## config.mk

```make
export PLATFORM = ihp-sg13g2
export DESIGN_NAME = qspi_sram_arbiter_flat
export DESIGN_NICKNAME = d
export VERILOG_FILES = /design/src/rtl/qspi_sram_arbiter_pkg.sv /design/src/rtl/qspi_sram_arbiter_if.sv /design/src/rtl/qspi_sram_arbiter_pin_mux.sv /design/src/rtl/qspi_sram_arbiter.sv /design/src/flat_wrapper.sv
export SDC_FILE = /design/constraint.sdc
export NUM_CORES = 1
export LEC_CHECK = 0
export ABC_AREA = 1
export BUFFER_PORTS_ARGS = -buffer_cell sg13g2_buf_2
export CORE_AREA = 20 20 83 86
export DETAILED_ROUTE_END_ITERATION = 12
export DIE_AREA = 0 0 103 106
export PLACE_DENSITY_LB_ADDON = 0.15
export SLEW_MARGIN = 20
export SYNTH_ARGS = -nofsm -noshare
export SYNTH_HDL_FRONTEND = slang
export SYNTH_HIERARCHICAL = 1
export SYNTH_SLANG_ARGS = --single-unit
```

## constraint.sdc

```tcl
create_clock -name clk -period 1.4 [get_ports clk]
set_input_delay 0.14 -clock clk [delete_from_list [all_inputs] [get_ports clk]]
set_output_delay 0.14 -clock clk [all_outputs]
set_load 0.02 [all_outputs]
```

## src/rtl/qspi_sram_arbiter_pkg.sv

```systemverilog
// Shared constants for the QSPI SRAM arbiter: state encoding, default
// SIO width, bus idle pin levels and a small saturating-increment helper.
package qspi_arb_pkg;

  localparam int SIO_WIDTH_DEF = 4;

  // FSM state encoding. The grant states double as the pin-mux select:
  // S_GRANT0 routes master 0, S_GRANT1 routes master 1, anything else idles.
  localparam logic [1:0] S_IDLE   = 2'd0;
  localparam logic [1:0] S_GRANT0 = 2'd1;
  localparam logic [1:0] S_GRANT1 = 2'd2;
  localparam logic [1:0] S_GAP    = 2'd3;

  // Pin levels presented to the SRAM whenever nobody owns the bus.
  localparam logic IDLE_CS_N = 1'b1;
  localparam logic IDLE_SCK  = 1'b0;
  localparam logic IDLE_OE   = 1'b0;

  // Increment that sticks at lim instead of wrapping.
  function automatic logic [3:0] sat_inc(input logic [3:0] v, input logic [3:0] lim);
    return (v >= lim) ? lim : v + 4'd1;
  endfunction

endpackage

```

## src/rtl/qspi_sram_arbiter_if.sv

```systemverilog
// One requester's view of the shared QSPI pins: request/grant handshake,
// the pins it wants to drive, and the SIO input data routed back to it.
interface qspi_arb_if
  import qspi_arb_pkg::*;
#(
  parameter int SIO_WIDTH = SIO_WIDTH_DEF
);

  logic                 req;
  logic                 gnt;
  logic                 cs_n;
  logic                 sck;
  logic                 sio_oe;
  logic [SIO_WIDTH-1:0] sio_o;
  logic [SIO_WIDTH-1:0] sio_i;

  // Requester side.
  modport master (output req, cs_n, sck, sio_oe, sio_o, input gnt, sio_i);
  // Arbiter side.
  modport slave  (input req, cs_n, sck, sio_oe, sio_o, output gnt, sio_i);

endinterface

```

## src/rtl/qspi_sram_arbiter_pin_mux.sv

```systemverilog
// Purely combinational 2:1 QSPI pin selector. The select is the arbiter's
// state: a grant state connects that master to the pads, every other value
// parks the pads at idle levels and returns zero SIO data to both masters.
module qspi_pin_mux
  import qspi_arb_pkg::*;
#(
  parameter int SIO_WIDTH = SIO_WIDTH_DEF
) (
  input  logic [1:0]           i_sel,
  input  logic                 i_m0_cs_n,
  input  logic                 i_m0_sck,
  input  logic                 i_m0_sio_oe,
  input  logic [SIO_WIDTH-1:0] i_m0_sio_o,
  input  logic                 i_m1_cs_n,
  input  logic                 i_m1_sck,
  input  logic                 i_m1_sio_oe,
  input  logic [SIO_WIDTH-1:0] i_m1_sio_o,
  input  logic [SIO_WIDTH-1:0] i_mem_sio_i,
  output logic                 o_mem_cs_n,
  output logic                 o_mem_sck,
  output logic                 o_mem_sio_oe,
  output logic [SIO_WIDTH-1:0] o_mem_sio_o,
  output logic [SIO_WIDTH-1:0] o_m0_sio_i,
  output logic [SIO_WIDTH-1:0] o_m1_sio_i
);

  // Route the owning master to the pads, or hold the pads idle.
  always_comb begin
    // NOTE: every output gets a default before the case so no path leaves
    // one unassigned; that is what keeps this block free of latches.
    o_mem_cs_n   = IDLE_CS_N;
    o_mem_sck    = IDLE_SCK;
    o_mem_sio_oe = IDLE_OE;
    o_mem_sio_o  = '0;
    o_m0_sio_i   = '0;
    o_m1_sio_i   = '0;
    case (i_sel)
      S_GRANT0: begin
        o_mem_cs_n   = i_m0_cs_n;
        o_mem_sck    = i_m0_sck;
        o_mem_sio_oe = i_m0_sio_oe;
        o_mem_sio_o  = i_m0_sio_o;
        o_m0_sio_i   = i_mem_sio_i;
      end
      S_GRANT1: begin
        o_mem_cs_n   = i_m1_cs_n;
        o_mem_sck    = i_m1_sck;
        o_mem_sio_oe = i_m1_sio_oe;
        o_mem_sio_o  = i_m1_sio_o;
        o_m1_sio_i   = i_mem_sio_i;
      end
      default: ;
    endcase
  end

endmodule

```

## src/rtl/qspi_sram_arbiter.sv

```systemverilog
// Transaction-level arbiter sharing one QSPI SRAM between the display fetch
// engine (m0, high priority) and the CPU/loader VRAM port (m1). A grant is
// held until its master has dropped req with cs_n high, then the bus is
// parked idle for CS_GAP_CYCLES before the next arbitration. m1 is forced
// through after STARVE_LIMIT consecutive m0 wins while it was waiting.
module qspi_sram_arbiter
  import qspi_arb_pkg::*;
#(
  parameter int SIO_WIDTH     = SIO_WIDTH_DEF,
  parameter int CS_GAP_CYCLES = 2,
  parameter int STARVE_LIMIT  = 4
) (
  input  logic                 clk,
  input  logic                 reset,
  qspi_arb_if.slave            m0,
  qspi_arb_if.slave            m1,
  output logic                 o_mem_cs_n,
  output logic                 o_mem_sck,
  output logic                 o_mem_sio_oe,
  output logic [SIO_WIDTH-1:0] o_mem_sio_o,
  input  logic [SIO_WIDTH-1:0] i_mem_sio_i,
  output logic                 o_busy
);

  localparam logic [3:0] GAP_LOAD   = 4'(CS_GAP_CYCLES - 1);
  localparam logic [3:0] STARVE_MAX = 4'(STARVE_LIMIT);

  logic [1:0] r_state;
  logic [3:0] r_gap_cnt;
  logic [3:0] r_starve_cnt;

  logic [1:0] w_state_nxt;
  logic [3:0] w_gap_nxt;
  logic [3:0] w_starve_nxt;

  // Next-state, gap countdown and starvation bookkeeping.
  always_comb begin
    w_state_nxt  = r_state;
    w_gap_nxt    = r_gap_cnt;
    w_starve_nxt = r_starve_cnt;
    case (r_state)
      S_IDLE: begin
        if (m0.req && m1.req) begin
          if (r_starve_cnt == STARVE_MAX) begin
            w_state_nxt  = S_GRANT1;
            w_starve_nxt = '0;
          end else begin
            w_state_nxt  = S_GRANT0;
            w_starve_nxt = sat_inc(r_starve_cnt, STARVE_MAX);
          end
        end else if (m0.req) begin
          // m1 is not waiting, so this win does not count toward starvation.
          w_state_nxt = S_GRANT0;
        end else if (m1.req) begin
          w_state_nxt  = S_GRANT1;
          w_starve_nxt = '0;
        end
      end
      S_GRANT0: begin
        // Only release on a closed CS so the SRAM never sees a cut frame.
        if (!m0.req && m0.cs_n) begin
          w_state_nxt = S_GAP;
          w_gap_nxt   = GAP_LOAD;
        end
      end
      S_GRANT1: begin
        if (!m1.req && m1.cs_n) begin
          w_state_nxt = S_GAP;
          w_gap_nxt   = GAP_LOAD;
        end
      end
      S_GAP: begin
        if (r_gap_cnt == '0) begin
          w_state_nxt = S_IDLE;
        end else begin
          w_gap_nxt = r_gap_cnt - 4'd1;
        end
      end
      default: w_state_nxt = S_IDLE;
    endcase
  end

  // State and counter registers with synchronous reset.
  always_ff @(posedge clk) begin
    // NOTE: sequential state uses non-blocking assignments so every register
    // samples the pre-edge values, independent of statement order.
    if (reset) begin
      r_state      <= S_IDLE;
      r_gap_cnt    <= '0;
      r_starve_cnt <= '0;
    end else begin
      r_state      <= w_state_nxt;
      r_gap_cnt    <= w_gap_nxt;
      r_starve_cnt <= w_starve_nxt;
    end
  end

  // Grants are straight decodes of the state register, so they change only
  // on clock edges.
  assign m0.gnt = (r_state == S_GRANT0);
  assign m1.gnt = (r_state == S_GRANT1);
  assign o_busy = (r_state != S_IDLE);

  qspi_pin_mux #(
    .SIO_WIDTH(SIO_WIDTH)
  ) u_pin_mux (
    .i_sel        (r_state),
    .i_m0_cs_n    (m0.cs_n),
    .i_m0_sck     (m0.sck),
    .i_m0_sio_oe  (m0.sio_oe),
    .i_m0_sio_o   (m0.sio_o),
    .i_m1_cs_n    (m1.cs_n),
    .i_m1_sck     (m1.sck),
    .i_m1_sio_oe  (m1.sio_oe),
    .i_m1_sio_o   (m1.sio_o),
    .i_mem_sio_i  (i_mem_sio_i),
    .o_mem_cs_n   (o_mem_cs_n),
    .o_mem_sck    (o_mem_sck),
    .o_mem_sio_oe (o_mem_sio_oe),
    .o_mem_sio_o  (o_mem_sio_o),
    .o_m0_sio_i   (m0.sio_i),
    .o_m1_sio_i   (m1.sio_i)
  );

endmodule

```

## src/flat_wrapper.sv

```systemverilog
// flat-port wrapper written by rule: the top's interface ports become plain ports
module qspi_sram_arbiter_flat import qspi_arb_pkg::*;
#(
  parameter int SIO_WIDTH     = SIO_WIDTH_DEF,
  parameter int CS_GAP_CYCLES = 2,
  parameter int STARVE_LIMIT  = 4
)
  (clk, reset, o_mem_cs_n, o_mem_sck, o_mem_sio_oe, o_mem_sio_o, i_mem_sio_i, o_busy, m0_req, m0_cs_n, m0_sck, m0_sio_oe, m0_sio_o, m0_gnt, m0_sio_i, m1_req, m1_cs_n, m1_sck, m1_sio_oe, m1_sio_o, m1_gnt, m1_sio_i);
  qspi_arb_if #(.SIO_WIDTH(SIO_WIDTH)) m0_i ();
  qspi_arb_if #(.SIO_WIDTH(SIO_WIDTH)) m1_i ();
  input  logic clk;
  input  logic reset;
  output logic o_mem_cs_n;
  output logic o_mem_sck;
  output logic o_mem_sio_oe;
  output logic [SIO_WIDTH-1:0] o_mem_sio_o;
  input  logic [SIO_WIDTH-1:0] i_mem_sio_i;
  output logic o_busy;
  input wire logic [$bits(m0_i.req)-1:0] m0_req;
  input wire logic [$bits(m0_i.cs_n)-1:0] m0_cs_n;
  input wire logic [$bits(m0_i.sck)-1:0] m0_sck;
  input wire logic [$bits(m0_i.sio_oe)-1:0] m0_sio_oe;
  input wire logic [$bits(m0_i.sio_o)-1:0] m0_sio_o;
  output wire logic [$bits(m0_i.gnt)-1:0] m0_gnt;
  output wire logic [$bits(m0_i.sio_i)-1:0] m0_sio_i;
  input wire logic [$bits(m1_i.req)-1:0] m1_req;
  input wire logic [$bits(m1_i.cs_n)-1:0] m1_cs_n;
  input wire logic [$bits(m1_i.sck)-1:0] m1_sck;
  input wire logic [$bits(m1_i.sio_oe)-1:0] m1_sio_oe;
  input wire logic [$bits(m1_i.sio_o)-1:0] m1_sio_o;
  output wire logic [$bits(m1_i.gnt)-1:0] m1_gnt;
  output wire logic [$bits(m1_i.sio_i)-1:0] m1_sio_i;
  assign m0_i.req = m0_req;
  assign m0_i.cs_n = m0_cs_n;
  assign m0_i.sck = m0_sck;
  assign m0_i.sio_oe = m0_sio_oe;
  assign m0_i.sio_o = m0_sio_o;
  assign m0_gnt = m0_i.gnt;
  assign m0_sio_i = m0_i.sio_i;
  assign m1_i.req = m1_req;
  assign m1_i.cs_n = m1_cs_n;
  assign m1_i.sck = m1_sck;
  assign m1_i.sio_oe = m1_sio_oe;
  assign m1_i.sio_o = m1_sio_o;
  assign m1_gnt = m1_i.gnt;
  assign m1_sio_i = m1_i.sio_i;
  qspi_sram_arbiter #(.SIO_WIDTH(SIO_WIDTH), .CS_GAP_CYCLES(CS_GAP_CYCLES), .STARVE_LIMIT(STARVE_LIMIT)) u_core (.clk(clk), .reset(reset), .m0(m0_i), .m1(m1_i), .o_mem_cs_n(o_mem_cs_n), .o_mem_sck(o_mem_sck), .o_mem_sio_oe(o_mem_sio_oe), .o_mem_sio_o(o_mem_sio_o), .i_mem_sio_i(i_mem_sio_i), .o_busy(o_busy));
endmodule
```

# Word level (Yosys, flattened, before mapping)
# Cells that the tools add are included.
# classes
add_sub_neg	2
n_eq_ne	10
n_reduce_logical	13
order_cmp	1
mux	23
# ops
cell	n
$mux 4	10
$mux 2	7
$pmux 4 s3	1
$ne 2x1->1 const B	4
$pmux 2 s4	1
$pmux 4 s2	1
$reduce_and 4->1	2
$pmux 1 s2	3
$add 4x1->4 const B	1
$eq 2x2->1 const B	2
$eq 4x3->1 const B	1
$ge 4x3->1 const B	1
$logic_not 4->1	1
$ne 4x3->1 const B	1
$reduce_bool 2->1	2
$sub 4x1->4 const B	1
$logic_and 1x1->1	3
$reduce_and 3->1	1
$reduce_bool 3->1	1
$eq 2x1->1 const B	1
$logic_not 1->1	2
$logic_not 2->1	1
$ne 2x2->1 const B	1
# word_totals
in_bits	22
word_cells	52
output_inout_bits	18
reg_bits	10

# Depth between registers and ports, before layout
# Gate-level depths: netlist of the first run.
# logic_depth
depth_word	4
mapped_depth	8
mapped_depth_nobuf	8

# By module
# The synthesis of the first run kept the hierarchy.
# modules_own_cells
mod	seq_area_each_um2	area_per_inst_um2	cells_each	instances
qspi_sram_arbiter	440.9	1054.1	81	1
qspi_pin_mux	0.0	346.6	38	1

# Worst setup path before layout of the first run
# No wires, ideal clock.
# synth_path
kind	reg-to-reg
startpoint	register u_core.r_state[1]
endpoint	register u_core.r_state[0]
path_buffers	0
path_slack_ps	344
path_stages_with_launch	9
period_less_slack_ps	1056
required_ps	1279
arrival_ps	934
setup_ps	121
cell_sequence	dfrbpq_1 inv_1 nor2_1 nand2_1 nand2_1 nor2_2 nand2_2 nand2_1 a21oi_2
# synth_between
elab_chain_len	3
elab_cells_between_ends	10
cone_classes	eq/ne (7); mux (1); reduce/logical (2)
# synth_rtl
element	line	rtl
from (decl)	qspi_sram_arbiter.sv:28	logic [1:0] r_state;
from (signal assigned)	qspi_sram_arbiter.sv:92	r_state <= w_state_nxt;
$eq 2x2->1 *	n/a	
net m1_gnt	flat_wrapper.sv:31	output wire logic [$bits(m1_i.gnt)-1:0] m1_gnt;
$ne 2x1->1 (no line)	n/a	
$reduce_and 4->1 (no line)	n/a	
# Mark *: on every way through the listed nets, which the timed path passes. The rest lies on a longest branch.
# A chain may end at the register's enable or synchronous reset.

# Worst setup path after layout of the first run
# layout_path
startpoint	register u_core.r_state[1]
endpoint	output o_mem_cs_n
# layout_between
elab_chain_len	2
elab_cells_between_ends	3
cone_classes	eq/ne (2); mux (1)
# layout_rtl
element	line	rtl
$eq 2x2->1 or $eq 2x1->1 (tied branches)	qspi_sram_arbiter_pin_mux.sv:37	case (i_sel)
$pmux 1 s2 *	qspi_sram_arbiter_pin_mux.sv:37	
to (decl)	flat_wrapper.sv:13	output logic o_mem_cs_n;
# Mark *: on every way between the ends. The rest lies on a longest branch, timed or not.

==> results.yml, run 1 <==
grt:
  grt_usage: 0.04566
  gr-total-overflow: 0
  grt_max_degree: 9
  grt_pass1_wl_um: 5400
  grt_pass1_vias: 809
  antenna_found_initial: 0
layout:
  syn_to_final_growth_pct: 31.09
  layout.nets: 194
  fill_cells: 250
  num_antenna_cells: 0
  drive_above_1_share: 0.3743
  final_cell_mix: "buf_2 (42), nand2_1 (25), nor2_1 (18), inv_1 (16)"
  mostFrequentLayoutCell: "buf_2"
floorplanning:
  die_area_um2: 10920
  start_util: 0.3712
  core_area_um2: 3774
  die_w_um: 103
  io_pins: 40
  row_count: 16
  chipHeight_um: 106
  tap_cells: 0
setup_path:
  crit_fanout: 8
  cp-end-kind: "output pin"
  path_class: "reg -> out"
  worstPathArrival_ns: 1.10
  crit_required_ns: 1.26
  cp-start-kind: "flop"
clock_tree:
  postCtsHoldBufs: 0
  cts_resized: 0
  clockBufferDepth: 2
  insertion_delay_ns: 0.15
  clkTransAtPathRegs_ns: 0.06
  postCtsSetupBuffers: 0
  cts_root_buffer: "buf_2"
  cts_tree: "done"
  cts_buffers: 3
  cts.sinks: 9
  htreeDepth: 1
drt:
  drt-total-wl_um: 3455
  wl_per_cell_um: 20.20
  viasPerCell: 4.988
  drc_errors: 0
  drt_iter0_markers: 47
  antenna_left: 0
  num_vias: 853
  first_pass_iters: 4
timing:
  skew_ns: 0.001920
  rsz0062_at_grt: "no"
  setup_viol: 0
  drv_slew: 0
  hold_violations: 0
  drv_fanout: 0
  fmax_mhz: 806.9
  tns_ns: 0
  period_minus_slack_ns: 1.239
  slew_headroom: 0.8839
  period_share: 0.8852
  max_slew.worst_pin.slew_ns: 0.2912
pwr:
  ir_drop_mv: 5.432
  powerDensity_nw_per_um2: 757.2
  p_leak_nw: 126.2
  finalPower_mw: 1.390
status:
  status: "finished clean"
synth:
  ys_types: 22
  synth_top_area_frac: 0.3148
  yosysTopAreaCell: "dfrbpq_1"
  synth_area_leaders: "dfrbpq_1 (31%), nand2_1 (13%), nor2_1 (9.3%), nor2_2 (8.5%), nand3_1 (7.1%)"
  synth_area_um2: 1401
  ys_warn_count: 5
  synth-seq-cells: 9
  yosysSeqAreaShare: 0.3148
  syn_inst: 119
  syn_area_per_cell_um2: 11.77
  ys.flop_type: "dfrbpq_1"
placement:
  io_buffers: 39
  place_congestion: 0.5468
  dp_hpwl_um: 3053
hold_path:
  hp-class: "in -> reg"
flow_run:
  cap_violations: 0
[stage by stage]
stage          instances  worst slack (ns)  hold slack [ns]    util  cell area [um2]
3_5_place_dp         167            0.3307           0.2972  0.4779             1804
3_3_place_gp         167            0.3867           0.2956  0.4779             1804
6_report             171            0.1607           0.1298  0.4865             1836
2_1_floorplan        127            0.3443           0.1899       -             1459
4_1_cts              171            0.1469           0.1230  0.4865             1836
5_1_grt              171           0.01247           0.1203  0.4865             1836
[flip-flops by register name, indices dropped and copies added (netlist names)]
register             flops
u_core/r_starve_cnt      3
u_core/r_gap_cnt         4
u_core/r_state           2
[final timing paths]
| path | cells after the start | endpoint | start | slack, ns |
|---|---|---|---|---|
| worst max-delay path | 6 | o_mem_cs_n | u_core/r_state[1] | 0.16 |
| worst min-delay path | 2 | u_core/r_state[0] | reset | 0.13 |
| worst max register to register | 6 | u_core/r_gap_cnt[1] | u_core/r_state[1] | 0.31 |
| worst min register to register | 2 | u_core/r_gap_cnt[3] | u_core/r_gap_cnt[3] | 0.31 |
[critical path, stage by stage, from the launching register on]
cell and delay, ns:
dfrbpq_1 0.33, inv_16 0.05, buf_1 0.15, nand2_1 0.16, nor2_1 0.10, nor2_1 0.05
buf_2 0.11
[cell families after synthesis]
logic type      count (synthesis)  share of synthesized area
other cells                     1                   0.005181
flops                           9                     0.3148
compound gates                 14                     0.1023
buf+inv                        19                     0.1127
simple gates                   76                     0.4650
[cell type report]
type / count / area, um2 / share of cell area
clock inverter: 1 / 5.443 / 0.002964
clock buffer: 3 / 27.22 / 0.01482
inverter: 18 / 134.3 / 0.07312
timing repair buffer: 41 / 368.3 / 0.2006
sequential: 9 / 440.9 / 0.2401
multi-input combinational: 90 / 794.7 / 0.4328
tie: 9 / 65.32 / 0.03557
[cells in the mapped netlist (2+ instances only)]
| cell | number |
|---|---|
| a21oi_1 | 5 |
| a21oi_2 | 2 |
| dfrbpq_1 | 9 |
| inv_1 | 15 |
| nand2_1 | 25 |
| nand2_2 | 4 |
| nand3_1 | 11 |
| nor2_1 | 18 |
| nor2_2 | 11 |
| nor3_1 | 3 |
| o21ai_1 | 5 |
[layer usage]
metal   wire length, um  global-route usage  vias up  share of wire
Metal5                0                   0        -              0
Metal4               24                   0        0         0.0069
Metal3             1191             0.05662        6           0.34
Metal2             2240              0.1389      374           0.65
Metal1                -                   -      473              -
[power breakdown]
group / internal (mW) / switching (mW) / total (mW)
combinational: 0.286 / 0.489 / 0.775
clock: 0.0447 / 0.0549 / 0.0998
sequential: 0.440 / 0.0756 / 0.516
total: 0.771 / 0.620 / 1.39
(Power assumes the default switching activity.)
==> inputs of run 2 (changes only) <==
Settings changed: BUFFER_PORTS_ARGS -buffer_cell sg13g2_buf_2 to -buffer_cell sg13g2_buf_4.
==> run 2 against run 1 <==
Via count increased by 0.35%. Setup slack improved by 0.0099 ns. Flip-flop and latch count unchanged. Power increased by 7.5%. Sequential share of layout area decreased by 2.6 points. Register-to-register slack about the same. First-iteration DRC count decreased by 40%. Clock skew decreased by 0.0017 ns. Design area increased by 12%. Combinational power increased by 14%. Critical path depth decreased by 1. Largest cell class unchanged.
==> results.yml, run 2 (synthesis results as in run 1) <==
setup_path:
  crit_required_ns: 1.26
  cpPeakStageDelay_ns: 0.33
  cp-start-kind: "flop"
  crit_fanout: 8
  cpLargestDelayFamily: "buffers and inverters"
  worstPathArrival_ns: 1.09
  worst-path-buf-inv: 3
  cp-end-kind: "output pin"
  crit_chain: "inv_16, buf_1, nand2_1, nor2_1, buf_4"
  path_class: "reg -> out"
  crit_slowest_cell: "dfrbpq_1"
grt:
  gr-total-overflow: 0
  grt_pass1_vias: 865
  antenna_found_initial: 0
  grt_pass1_wl_um: 5788
  grt_max_degree: 9
  grt_usage: 0.04865
clock_tree:
  htreeDepth: 1
  cts_resized: 0
  insertion_delay_ns: 0.15
  cts_root_buffer: "buf_2"
  clockBufferDepth: 2
  clkTransAtPathRegs_ns: 0.06
  postCtsHoldBufs: 0
  cts_buffers: 3
  cts_tree: "done"
  postCtsSetupBuffers: 0
  cts.sinks: 9
timing:
  timing.hold.ws_ns: 0.1183
  drv_slew: 0
  period_minus_slack_ns: 1.229
  slew_headroom: 0.8850
  tns_ns: 0
  period_share: 0.8781
  hold_violations: 0
  skew_ns: 0.0001750
  rsz0062_at_grt: "no"
  max_slew.worst_pin.slew_ns: 0.2884
  fmax_mhz: 813.5
  setup_viol: 0
  drv_fanout: 0
drt:
  antenna_left: 0
  drc_errors: 0
  wl_metal4_um: 29
  drt-total-wl_um: 3627
  first_pass_iters: 4
  drt_iter0_markers: 28
  routed-wl-metal3_um: 1221
  wirelength_metal2_um: 2377
  wl_per_cell_um: 21.09
  num_vias: 856
  viasPerCell: 4.977
flow_run:
  cap_violations: 0
layout:
  syn_to_final_growth_pct: 46.76
  drive_above_1_share: 0.3721
  reg_top3: "u_core/r_gap_cnt (4), u_core/r_starve_cnt (3), u_core/r_state (2)"
  num_antenna_cells: 0
  stdcell_count: 172
  largest_reg_flops: 4
  regMostFlops: "u_core/r_gap_cnt"
  final_cell_area_um2: 2056
  layout.nets: 195
  mostFrequentLayoutCell: "buf_4"
  final_cell_mix: "buf_4 (39), nand2_1 (25), nor2_1 (18), inv_1 (16)"
placement:
  post-place-cells: 168
  dp_hpwl_um: 3248
  place_congestion: 0.5445
  place_area_um2: 2023
  io_buffers: 39
floorplanning:
  io_pins: 40
  chipHeight_um: 106
  core_area_um2: 3774
  start_util: 0.3712
  row_count: 16
  die_w_um: 103
  tap_cells: 0
  die_area_um2: 10920
pwr:
  ir_drop_mv: 4.907
  p_leak_nw: 120.4
  finalPower_mw: 1.495
  powerDensity_nw_per_um2: 727.4
hold_path:
  hp-class: "in -> reg"
status:
  status: "finished clean"
## run 2: cell count changes in the layout (fill, tap and decap cells not counted), sizes merged
| cell | change |
|---|---|
| buf | +1 |
## run 2: per-layer routing
metal,track usage,vias up,share of wire
Metal1,-,474,-
Metal2,0.1457,372,0.66
Metal3,0.06188,10,0.34
Metal4,0,0,0.0080
Metal5,0,-,0
## run 2: cell type report
cell class	instances	area [um2]
clock buffer	3	27.22
clock inverter	1	5.443
fill	232	1718
inverter	18	134.3
multi-input combinational	90	794.7
sequential	9	440.9
tie	9	65.32
timing repair buffer	42	587.9
## run 2: worst register-to-register path, delay by kind of cell, from the launching register on
family,cells,stage delay [ns]
AO/OA/AOI/OAI,1,0.09
buffers and inverters,1,0.07
AND/OR/NAND/NOR,4,0.43
flip-flops,1,0.37
## run 2: final timing paths
kind / endpoint / startpoint / slack, ns / cells past startpoint
worst min-delay path: u_core/r_state[0] / reset / 0.12 / 2
worst max register to register: u_core/r_gap_cnt[1] / u_core/r_state[1] / 0.32 / 6
worst max-delay path: m0_sio_i[0] / u_core/r_state[1] / 0.17 / 5
worst min register to register: u_core/r_gap_cnt[3] / u_core/r_gap_cnt[3] / 0.31 / 2
## run 2: per-stage QoR
step | setup WS, ns | util
after detailed placement | 0.3397 | 0.5361
after global placement | 0.3833 | 0.5361
after floorplan | 0.3443 | -
after global routing | 0.02324 | 0.5447
after CTS | 0.1641 | 0.5447
final | 0.1707 | 0.5447
## run 2: where the power goes
part	internal [mW]	switching, mW
Clock	0.0447	0.0556
Sequential	0.440	0.0737
Combinational	0.374	0.507
==> inputs of run 3 (changes only) <==
Clock period 1.4 ns to 1.34 ns, I/O delays scaled along.
==> run 3 against run 2 <==
Non-clock buffer count did not move. Setup slack better by 0.021 ns. Register-to-register slack better by 0.08 ns. Routed wire length decreased by 1.5%. Critical path depth unchanged. Die area unchanged. Sequential power rose by 4.9%. Global-route usage barely moved. Clock power grew 6%. Highest routed layer unchanged.
==> results.yml, run 3 (synthesis results as in run 1) <==
clock_tree:
  cts_buffers: 3
  clkTransAtPathRegs_ns: 0.06
  cts.sinks: 9
  cts_root_buffer: "buf_2"
  htreeDepth: 1
  postCtsSetupBuffers: 0
  cts_tree: "done"
  insertion_delay_ns: 0.16
  clockBufferDepth: 2
floorplanning:
  core_area_um2: 3774
  die_w_um: 103
  tap_cells: 0
  die_area_um2: 10920
  io_pins: 40
  chipHeight_um: 106
  start_util: 0.3712
  row_count: 16
drt:
  wl_per_cell_um: 20.76
  antenna_left: 0
  drc_errors: 0
  viasPerCell: 4.977
  drt_iter0_markers: 44
  first_pass_iters: 4
  num_vias: 856
  drt-total-wl_um: 3571
pwr:
  p_leak_nw: 117.7
  finalPower_mw: 1.553
  powerDensity_nw_per_um2: 754.8
  ir_drop_mv: 11.69
timing:
  drv_slew: 0
  fmax_mhz: 870.9
  drv_fanout: 0
  period_minus_slack_ns: 1.148
  setup_viol: 0
  hold_violations: 0
  rsz0062_at_grt: "no"
  slew_headroom: 0.9298
  max_slew.worst_pin.slew_ns: 0.1760
  timing.hold.ws_ns: 0.1094
  skew_ns: 0.002702
  tns_ns: 0
  period_share: 0.8569
setup_path:
  timing.rr.start: "u_core/r_state[1]"
  crit_slowest_cell: "dfrbpq_1"
  path_class: "reg -> out"
  crit_fanout: 6
  reg2reg_depth: 6
  crit_required_ns: 1.21
  startpoint: "u_core/r_state[0]"
  crit_chain: "buf_1, buf_1, nand3_1, nand2_1, buf_4"
  crit_cells: 5
  worstPathArrival_ns: 1.01
  cp-end-kind: "output pin"
  cpPeakStageDelay_ns: 0.26
  r2r_setup_slack_ns: 0.40
  cp-start-kind: "flop"
  r2r_end: "u_core/r_gap_cnt[1]"
  crit_top_cell: "buf_1"
  cpLargestDelayFamily: "buffers and inverters"
  worst-path-buf-inv: 3
  timing.critical_path.to: "o_mem_sck"
grt:
  grt_pass1_vias: 865
  grt_max_degree: 9
  gr-total-overflow: 0
  grt_usage: 0.04855
  grt_pass1_wl_um: 5702
  antenna_found_initial: 0
layout:
  mostFrequentLayoutCell: "buf_4"
  layout.nets: 195
  num_antenna_cells: 0
  utilization: 0.5452
  syn_to_final_growth_pct: 46.89
  largest_reg_flops: 4
  final_cell_mix: "buf_4 (39), nand2_1 (25), nor2_1 (18), inv_1 (16)"
  reg_top3: "u_core/r_gap_cnt (4), u_core/r_starve_cnt (3), u_core/r_state (2)"
  drive_above_1_share: 0.3779
  regMostFlops: "u_core/r_gap_cnt"
placement:
  dp_hpwl_um: 3181
  place_congestion: 0.5445
  io_buffers: 39
hold_path:
  hp-class: "in -> reg"
status:
  status: "finished clean"
flow_run:
  cap_violations: 0
[run 3: changes by cell type in the layout (fill, tap and decap cells not counted)]
cell,delta
dfrbpq_2,+1
dfrbpq_1,-1
[run 3: routing by layer]
layer	wire, um	global-route usage	vias up
Metal4	32	0	0
Metal3	1203	0.06122	14
Metal5	0	0	-
Metal2	2335	0.1462	368
Metal1	-	-	474
[run 3: power breakdown]
part | total, mW | internal (mW) | switching (mW)
logic | 0.908 | 0.387 | 0.521
clock network | 0.106 | 0.0468 | 0.0592
registers | 0.539 | 0.462 | 0.0768
[run 3: per-stage QoR]
step                      setup slack (ns)  cells  cell area (um2)
after floorplan                     0.2843    127             1459
after global placement              0.3233    168             2023
after detailed placement            0.2799    168             2023
after CTS                           0.1164    172             2056
after global routing               0.05613    172             2058
final                               0.1918    172             2058
[run 3: worst min-delay path by stage]
| stage | from | to | slack (ns) | depth (start not counted) |
|---|---|---|---|---|
| after global routing | reset | u_core/r_state[0] | 0.10 | 2 |
| after CTS | reset | u_core/r_state[0] | 0.11 | 2 |
| after global placement | reset | u_core/r_state[0] | 0.28 | 2 |
| final | reset | u_core/r_state[0] | 0.11 | 2 |
| after detailed placement | reset | u_core/r_state[0] | 0.28 | 2 |
| after floorplan | reset | u_core/r_state[0] | 0.18 | 1 |
[run 3: final cells by class]
type | instances | area [um2]
sequential | 9 | 442.7
timing repair buffer | 42 | 587.9
clock inverter | 1 | 5.443
tie | 9 | 65.32
inverter | 18 | 134.3
clock buffer | 3 | 27.22
fill | 242 | 1716
multi-input combinational | 90 | 794.7
[run 3: timing repair]
action                                  4_1_cts  5_1_grt
gates resized for setup                       0        1
hold buffers                                  0        0
endpoints found under the setup margin        0        3
endpoints found under the hold margin         0        0
